<file path="config.mk">
export PLATFORM = asap7
export DESIGN_NAME = fetch_ctrl_flat
export DESIGN_NICKNAME = d
export VERILOG_FILES = /design/src/rtl/fetch_pkg.sv /design/src/rtl/fetch_if.sv /design/src/rtl/branch_lut.sv /design/src/rtl/fetch_ctrl.sv /design/src/flat_wrapper.sv
export SDC_FILE = /design/constraint.sdc
export NUM_CORES = 1
export LEC_CHECK = 0
export ABC_AREA = 1
export BUFFER_PORTS_ARGS = -buffer_cell BUFx2_ASAP7_75t_R
export CAP_MARGIN = 30
export CORE_MARGIN = 3
export CORE_UTILIZATION = 50
export CORNER = TC
export DETAILED_ROUTE_END_ITERATION = 7
export PLACE_DENSITY = 0.8
export SLEW_MARGIN = 20
export SYNTH_ARGS = -nofsm -noshare
export SYNTH_HDL_FRONTEND = slang
export SYNTH_SLANG_ARGS = --single-unit
</file>
<file path="constraint.sdc">
# times in ps, capacitances in fF
create_clock -name clk -period 590 [get_ports clk]
set_input_delay 29.5 -clock clk [delete_from_list [all_inputs] [get_ports clk]]
set_output_delay 29.5 -clock clk [all_outputs]
set_load 5 [all_outputs]
</file>
<file path="src/rtl/fetch_pkg.sv">
// rtl/fetch_pkg.sv - shared widths, types and FSM encoding for the fetch controller
package fetch_pkg;
    localparam int PC_W      = 12;
    localparam int LUT_IDX_W = 4;
    localparam int CYC_W     = 16;
    localparam int LUT_DEPTH = 1 << LUT_IDX_W;

    typedef logic [PC_W-1:0]      pc_t;
    typedef logic [LUT_IDX_W-1:0] lut_idx_t;
    typedef logic [CYC_W-1:0]     cyc_t;

    typedef enum logic [1:0] {IDLE, LOAD, RUN, DONE} fetch_state_t;
endpackage

</file>
<file path="src/rtl/fetch_if.sv">
// rtl/fetch_if.sv - start/done handshake, decode, LUT write and next-PC bundle
interface fetch_if;
    import fetch_pkg::*;

    logic     start;
    logic     done;
    pc_t      pc_cur;
    pc_t      pc_next;
    logic     branch_en;
    logic     branch_taken;
    lut_idx_t branch_idx;
    logic     halt;
    logic     lut_we;
    lut_idx_t lut_waddr;
    pc_t      lut_wdata;
    cyc_t     cycle_count;

    modport master (
        output start, pc_cur, branch_en, branch_taken, branch_idx, halt,
               lut_we, lut_waddr, lut_wdata,
        input  done, pc_next, cycle_count
    );

    modport slave (
        input  start, pc_cur, branch_en, branch_taken, branch_idx, halt,
               lut_we, lut_waddr, lut_wdata,
        output done, pc_next, cycle_count
    );
endinterface

</file>
<file path="src/rtl/branch_lut.sv">
// rtl/branch_lut.sv - 16-entry branch target register file, writable only during program load
module branch_lut
    import fetch_pkg::*;
(
    input  logic     clk,
    input  logic     reset,
    input  logic     load,
    input  logic     we,
    input  lut_idx_t waddr,
    input  pc_t      wdata,
    input  lut_idx_t ridx,
    output pc_t      rdata
);
    pc_t entries [LUT_DEPTH];

    always_ff @(posedge clk or negedge reset) begin
        if (!reset) begin
            for (int i = 0; i < LUT_DEPTH; i++) begin
                entries[i] <= '0;
            end
        end else if (load && we) begin
            entries[waddr] <= wdata;
        end
    end

    assign rdata = entries[ridx];
endmodule

</file>
<file path="src/rtl/fetch_ctrl.sv">
// rtl/fetch_ctrl.sv - program run sequencer, next-PC mux and run-cycle counter
// FETCH_BRANCH_REL_EN: LUT entries become signed PC-relative offsets instead of absolute targets.
module fetch_ctrl
    import fetch_pkg::*;
(
    input  logic   clk,
    input  logic   reset,
    fetch_if.slave bus
);
    fetch_state_t state, state_next;
    logic         done_q;
    cyc_t         cycle_q;
    pc_t          lut_rdata;

    branch_lut u_lut (
        .clk   (clk),
        .reset (reset),
        .load  (state == LOAD),
        .we    (bus.lut_we),
        .waddr (bus.lut_waddr),
        .wdata (bus.lut_wdata),
        .ridx  (bus.branch_idx),
        .rdata (lut_rdata)
    );

    always_ff @(posedge clk or negedge reset) begin
        if (!reset) begin
            state <= IDLE;
        end else begin
            state <= state_next;
        end
    end

    // In RUN a start request aborts the program even if halt arrives on the same cycle.
    always_comb begin
        state_next = state;
        unique case (state)
            IDLE: if (bus.start) state_next = LOAD;
            LOAD: if (!bus.start) state_next = RUN;
            RUN: begin
                if (bus.start)     state_next = LOAD;
                else if (bus.halt) state_next = DONE;
            end
            DONE: if (bus.start) state_next = LOAD;
            default: state_next = IDLE;
        endcase
    end

    always_ff @(posedge clk or negedge reset) begin
        if (!reset) begin
            done_q  <= 1'b0;
            cycle_q <= '0;
        end else begin
            done_q <= (state_next == DONE);
            if (state_next == LOAD) begin
                cycle_q <= '0;
            end else if (state == RUN && cycle_q != '1) begin
                cycle_q <= cycle_q + cyc_t'(1);
            end
        end
    end

    always_comb begin
        bus.pc_next = bus.pc_cur;
        if (state == RUN && !bus.halt) begin
            if (bus.branch_en && bus.branch_taken) begin
`ifdef FETCH_BRANCH_REL_EN
                bus.pc_next = bus.pc_cur + lut_rdata;
`else
                bus.pc_next = lut_rdata;
`endif
            end else begin
                bus.pc_next = bus.pc_cur + pc_t'(1);
            end
        end
    end

    assign bus.done        = done_q;
    assign bus.cycle_count = cycle_q;
endmodule
</file>
<file path="src/flat_wrapper.sv">
// flat-port wrapper written by rule: the top's interface ports become plain ports
module fetch_ctrl_flat import fetch_pkg::*;
  (clk, reset, bus_start, bus_pc_cur, bus_branch_en, bus_branch_taken, bus_branch_idx, bus_halt, bus_lut_we, bus_lut_waddr, bus_lut_wdata, bus_done, bus_pc_next, bus_cycle_count);
  fetch_if bus_i ();
  input  logic clk;
  input  logic reset;
  input wire logic [$bits(bus_i.start)-1:0] bus_start;
  input wire logic [$bits(bus_i.pc_cur)-1:0] bus_pc_cur;
  input wire logic [$bits(bus_i.branch_en)-1:0] bus_branch_en;
  input wire logic [$bits(bus_i.branch_taken)-1:0] bus_branch_taken;
  input wire logic [$bits(bus_i.branch_idx)-1:0] bus_branch_idx;
  input wire logic [$bits(bus_i.halt)-1:0] bus_halt;
  input wire logic [$bits(bus_i.lut_we)-1:0] bus_lut_we;
  input wire logic [$bits(bus_i.lut_waddr)-1:0] bus_lut_waddr;
  input wire logic [$bits(bus_i.lut_wdata)-1:0] bus_lut_wdata;
  output wire logic [$bits(bus_i.done)-1:0] bus_done;
  output wire logic [$bits(bus_i.pc_next)-1:0] bus_pc_next;
  output wire logic [$bits(bus_i.cycle_count)-1:0] bus_cycle_count;
  assign bus_i.start = bus_start;
  assign bus_i.pc_cur = bus_pc_cur;
  assign bus_i.branch_en = bus_branch_en;
  assign bus_i.branch_taken = bus_branch_taken;
  assign bus_i.branch_idx = bus_branch_idx;
  assign bus_i.halt = bus_halt;
  assign bus_i.lut_we = bus_lut_we;
  assign bus_i.lut_waddr = bus_lut_waddr;
  assign bus_i.lut_wdata = bus_lut_wdata;
  assign bus_done = bus_i.done;
  assign bus_pc_next = bus_i.pc_next;
  assign bus_cycle_count = bus_i.cycle_count;
  fetch_ctrl u_core (.clk(clk), .reset(reset), .bus(bus_i));
endmodule
</file>
* Word level (Yosys, flattened, before mapping)
Cells that the tools add are included.
** Word-level totals
- Bits in registers :: 211
- Output and inout port bits :: 29
- Input bits :: 39
- Word-level logic and storage cells :: 56
** Cells by class
- Bitwise logic cells :: 2
- Reduce and logical (&&, ||, !) cells :: 9
- Mux-type cells :: 15
- Add/subtract/negate cells :: 2
- Equality and inequality tests :: 6
- Order comparisons :: 3
** Operators by type and width (count)
- bitwise mux 192 bit :: 1
- two-way mux 12 bit :: 5
- binary-select mux 12 bit (select 4 bit) :: 1
- demux 12 bit (select 4 bit) :: 1
- two-way mux 16 bit :: 2
- adder 16 x 1 -> 16 bit (second input constant) :: 1
- inequality test 16 bit (second input constant) :: 1
- adder 12 x 1 -> 12 bit (second input constant) :: 1
- >= comparator 5 bit (second input constant) :: 2
- inverter 4 -> 5 bit :: 2
- two-way mux 2 bit :: 4
- equality test 2 bit (second input constant) :: 3
- case mux 2 bit (3 select lines) :: 1
- logical AND 1 bit :: 5
- < comparator 5 x 1 -> 1 bit (second input constant) :: 1
- equality test 2 x 1 -> 1 bit (second input constant) :: 2
- logical NOT 2 bit :: 1
- nonzero test 2 bit :: 1
- OR reduction 2 bit :: 1
- logical NOT 1 bit :: 1

* Longest topological paths before layout
- Depth after elaboration :: 6
- Gate-level depth with buffers :: 10
- Mapped depth without buffers :: 9

* Hierarchy
Synthesis repeated with hierarchy kept, for this count alone.
** Second synthesis, totals
- Cell total of the unflattened synthesis :: 1491
- Area, all modules :: 225.800 sq um
** Modules (own cells, without submodules)
- branch_lut :: times used 1, cells an instance 1280, seq. area each 72.783 sq um, area each 199.979 sq um
- fetch_ctrl :: times used 1, cells an instance 211, seq. area each 7.203 sq um, area each 25.821 sq um

* Least setup slack after synthesis
OpenSTA, ideal clock, no wires.
- Path kind :: register to register
- Start :: reg u_core.cycle_q[0] (netlist: u_core.bus.cycle_count[0])
- End :: reg u_core.cycle_q[1] (netlist: u_core.bus.cycle_count[1])
- Period minus slack after synthesis :: 276.8 ps
- Library setup time :: 25.0 ps
- Stages on the path, launching flop included :: 9
- Buffers on the path :: 1
- Required time :: 565.0 ps
- Arrival time :: 251.8 ps
- Setup slack :: 313.2 ps
- Path through :: DFFASRHQNx1 -> NOR2x2 -> NAND2x2 -> NOR2x2 -> AND2x4 -> AOI21x1 -> BUFx4f -> NOR2x1 -> AOI21x1
** On the way
- Word-level cells in the longest chain between the ends :: 3
- Elaborated cells on any way between the ends :: 6
- Those cells by class :: add/sub (1); eq/ne (1); mux (2); reduce/logical (2)
** RTL lines
- start, declared :: RTL line fetch_ctrl.sv:12 : cyc_t cycle_q;
- start signal, assigned :: RTL line fetch_ctrl.sv:58 : cycle_q <= cycle_q + cyc_t'(1);
- adder 16 x 1 -> 16 bit or inequality test 16 bit (tied branches) :: RTL line fetch_ctrl.sv:58, fetch_ctrl.sv:57
- two-way mux 16 bit or logical AND 1 bit (tied branches) :: RTL line fetch_ctrl.sv:57 : end else if (state == RUN && cycle_q != '1) begin
- two-way mux 16 bit or nonzero test 2 bit (tied branches)
Parallel ways exist; a longest one is shown, timed or not. The select of a mux whose other input is x is not followed.
A chain may end at the register's enable or synchronous reset.

* Worst setup path in the final report
- Start :: reg u_core.state[1]
- End :: out bus_pc_next[8]
** On the way
- Word-level cells in the longest chain between the ends :: 3
** RTL lines
- start, declared :: RTL line fetch_ctrl.sv:10 : fetch_state_t state, state_next;
- start signal, assigned :: RTL line fetch_ctrl.sv:30 : state <= state_next;
- equality test 2 bit :: RTL line fetch_ctrl.sv:65 : if (state == RUN && !bus.halt) begin
- logical AND 1 bit :: RTL line fetch_ctrl.sv:65
- two-way mux 12 bit :: RTL line fetch_ctrl.sv:65
- end, declared :: RTL line flat_wrapper.sv:17 : output wire logic [$bits(bus_i.pc_next)-1:0] bus_pc_next;
Every way passes these cells.

==> impl_results.md <==
- Syn avg cell area: 0.143 um2
- Dpl hpwl: 2520 um
- Initial DRT Pass Iterations: 6
- CTS max path bufs: 3
- Floorplan Core Area: between 300 and 400 um2
- Leakage: between 100 and 150 nW
- DR vias/cell: ~7.5
- Top delay family on crit path: buffers and inverters
- FP Rows: 68
- Max cap viols: 0
- Routed Antenna Nets: 0
- CTS tree: done
- Ys flop type: DFFASRHQNx1
- Worst Path Max Fanout: 16
- Hold WS: 7.93 ps
- Fmax: ~2.4 GHz
- Vias in the first global route: 11,000
- Setup tns final: 0 ps
- CP arrival: between 300 and 400 ps
- Root Buffer: BUFx4
- Synth warn: 1
- Worst-path clk slew: approximately 15 ps
- Hold Buf Count CTS: 38
- Crit Path Class: reg -> out
- Sequential area share after synthesis: 45.4%
- Cell mode on critical path: INVx1
- # port buffers: 67
- Top cell type by total area after synthesis: DFFASRHQNx1
- Post-Route WL: 4050 um
- Layout cell share with drive strength beyond 1: 26.1%
- Post-CTS setup buffers: 0
- Placer Congestion: a little under 0.6
- Fin crit share: 71.9%
- Cts bufs inserted: 27
- Max Slew Vio Count: 0
- Dominant cells by area after synthesis: DFFASRHQNx1, NAND2x1, OA21x2
- Initial DRC count: between 200 and 300
- Routed wire per std cell: 2.46 um
- CP Launch Type: flip-flop
- Post-route cell area: 199 um2
- Gr ovfl total: 0
- # IOs: 68
- Area Growth Syn to Fin: 12.9%
- Final WS setup: between 150 and 200 ps
- Setup Skew: between 4 and 5 ps
- Initial core utilization: 51.2%
- Post-synthesis cell type count: 30
- H-tree depth: 1
- RSZ-0062 raised after global routing: no
- Min cycle time layout: approximately 420 ps
- GRT Util Overall: 7.77%
- Outcome: completed
- CP Data Required Time: 561 ps
- CP max-delay cell: DFFASRHQNx1
- Slew headroom: 19.6%
- Fillers: 1,674
- # diodes: 0
- Seq cells post-synth: 211
- Placed Area: about 190 um2
- First-pass GRT wire length: between 6000 and 7000 um
- Largest net degree at the start of global routing: 97
- Worst-Skew Late Latency: 101 ps
- Cell area power density: between 6000 and 7000 nW/um2
- Sink Count: 211
- Worst slew pin tran: 257 ps
- Hold depth: 4
- Dpl ws: 206 ps
- Post-Syn Instances: ~1,200
- Drt drc: 0
- Mapped Area: 176 um2
- Die area: 614 um2
- Total power: 1.25 mW
- Setup-failing EPs final: 0
- Final hold violations: 0
- Die Y: 24.8 um
- Critical Path Sink Type: output pin
- Peak VDD IR: 1.76 mV
- Worst Path Buf+Inv: 4
- Top cell type's share of synthesized area: 45.4%
- Type of the most critical hold path: in -> reg
- Detailed-route via count: 12,400
- Crit. path cell count: 7
- DIE WIDTH: 24.8 um
- Worst path max stage delay: between 70 and 80 ps
- NumNets Final: between 1,500 and 2,000
- Crit-path cells: INVx1 -> AND3x1 -> BUFx3 -> INVx1 -> AO21x1 -> OAI21x1 -> BUFx2
- Synth async-reset ratio: 100%
- Worst Reg-to-Reg Cells: 8
## report_power, final
group          leakage (nW)  total (mW)  switching (mW)  internal, mW
Clock                  9.17       0.368           0.151         0.217
Combinational          85.1       0.307           0.147         0.160
Sequential             40.3       0.571          0.0703         0.501
## final cells by class
type / count / area, um2 / share of cell area (%)
multi-input combinational: 885 / 87.0 / 43.8
sequential: 211 / 80.0 / 40.2
timing repair buffer: 119 / 9.77 / 4.91
tie: 211 / 9.23 / 4.64
clock buffer: 43 / 6.78 / 3.41
tap: 136 / 3.97 / 1.99
inverter: 42 / 2.01 / 1.01
clock inverter: 1 / 0.0729 / 0.0367
## synthesized netlist by cell type (4+ instances only)
master	n
AND4x1	4
OA21x2	157
XOR2x2	9
OR3x1	5
NAND2x1	201
AND3x1	11
BUFx2	62
NOR2x1	117
BUFx3	23
AO21x1	151
NAND2x2	9
AND2x2	31
NOR2x2	5
DFFASRHQNx1	211
INVx2	8
AND2x4	5
INVx1	32
AOI21x1	102
OAI21x1	69
## worst reg2reg max path, stage delays in order (launching register included)
cell and delay (ps):
DFFASRHQNx1 77, NOR2x2 25, NAND2x2 21, NOR2x2 20, AND2x4 30, AOI21x1 67, NOR2x2 77, AND2x2 45
NOR2x2 9
## layer usage
| layer | wire length (um) | up-vias | track usage, % |
|---|---|---|---|
| M4 | 544 | 107 | 2.07 |
| M5 | 138 | 0 | 1.77 |
| M7 | 0 | - | 0 |
| M2 | 1410 | 6915 | 18.2 |
| M6 | 0 | 0 | 0 |
| M1 | - | 4405 | - |
| M3 | 1960 | 974 | 15.7 |
## registers in the layout, summed over array words and instances (netlist names)
register and flops:
u_core.bus.cycle_count 16, u_core.bus.done 1, u_core.u_lut.entries 192, u_core.state 2
## path summary, 6_finish.rpt
kind | slack (ps) | end | start
setup reg to reg | 200 | u_core.bus.cycle_count[10]$_DFFE_PN0P_ | u_core.bus.cycle_count[0]$_DFFE_PN0P_
hold reg to reg | 70 | u_core.u_lut.entries[156]$_DFFE_PN0P_ | u_core.u_lut.entries[156]$_DFFE_PN0P_
hold / removal | 8 | u_core.u_lut.entries[19]$_DFFE_PN0P_ | bus_lut_wdata[7]
min in group asynchronous | 20 | u_core.u_lut.entries[145]$_DFFE_PN0P_ | reset
setup / recovery | 166 | bus_pc_next[8] | u_core.state[1]$_DFF_PN0_
max in group asynchronous | 495 | u_core.u_lut.entries[104]$_DFFE_PN0P_ | reset
## per-stage QoR
step                utilization [%]  instances
floorplan                         -       1438
global placement               54.7       1560
detailed placement             54.7       1560
CTS                            57.5       1642
global route                   57.8       1648
finish                         57.8       1648
## cells in the final DEF (no fill, tap or decap), types with 4 or more instances in the layout
cell,Yosys,final
NOR2x1,117,117
OR3x1,5,5
INVx1,32,32
NOR2x2,5,5
DFFASRHQNx1,211,211
INVx2,8,8
BUFx3,23,6
AND2x4,5,5
OA21x2,157,157
BUFx2,62,110
AOI21x1,102,102
NAND2x2,9,9
AND4x1,4,4
NAND2x1,201,201
BUFx8,0,32
AND3x1,11,11
AO21x1,151,151
AND2x2,31,31
XOR2x2,9,9
OAI21x1,69,69
BUFx6f,0,5
TIEHIx1,1,211
## cells by family (layout without fill, tap and decap cells)
group | count (synthesis) | after routing | synth area share [%]
other cells | 1 | 211 | 0.0248
xor+xnor | 10 | 10 | 0.910
buf+inv | 131 | 205 | 5.19
flops | 211 | 211 | 45.4
compound gates | 482 | 482 | 28.2
simple gates | 393 | 393 | 20.3
Note: power is estimated with default switching activity, not from simulation.
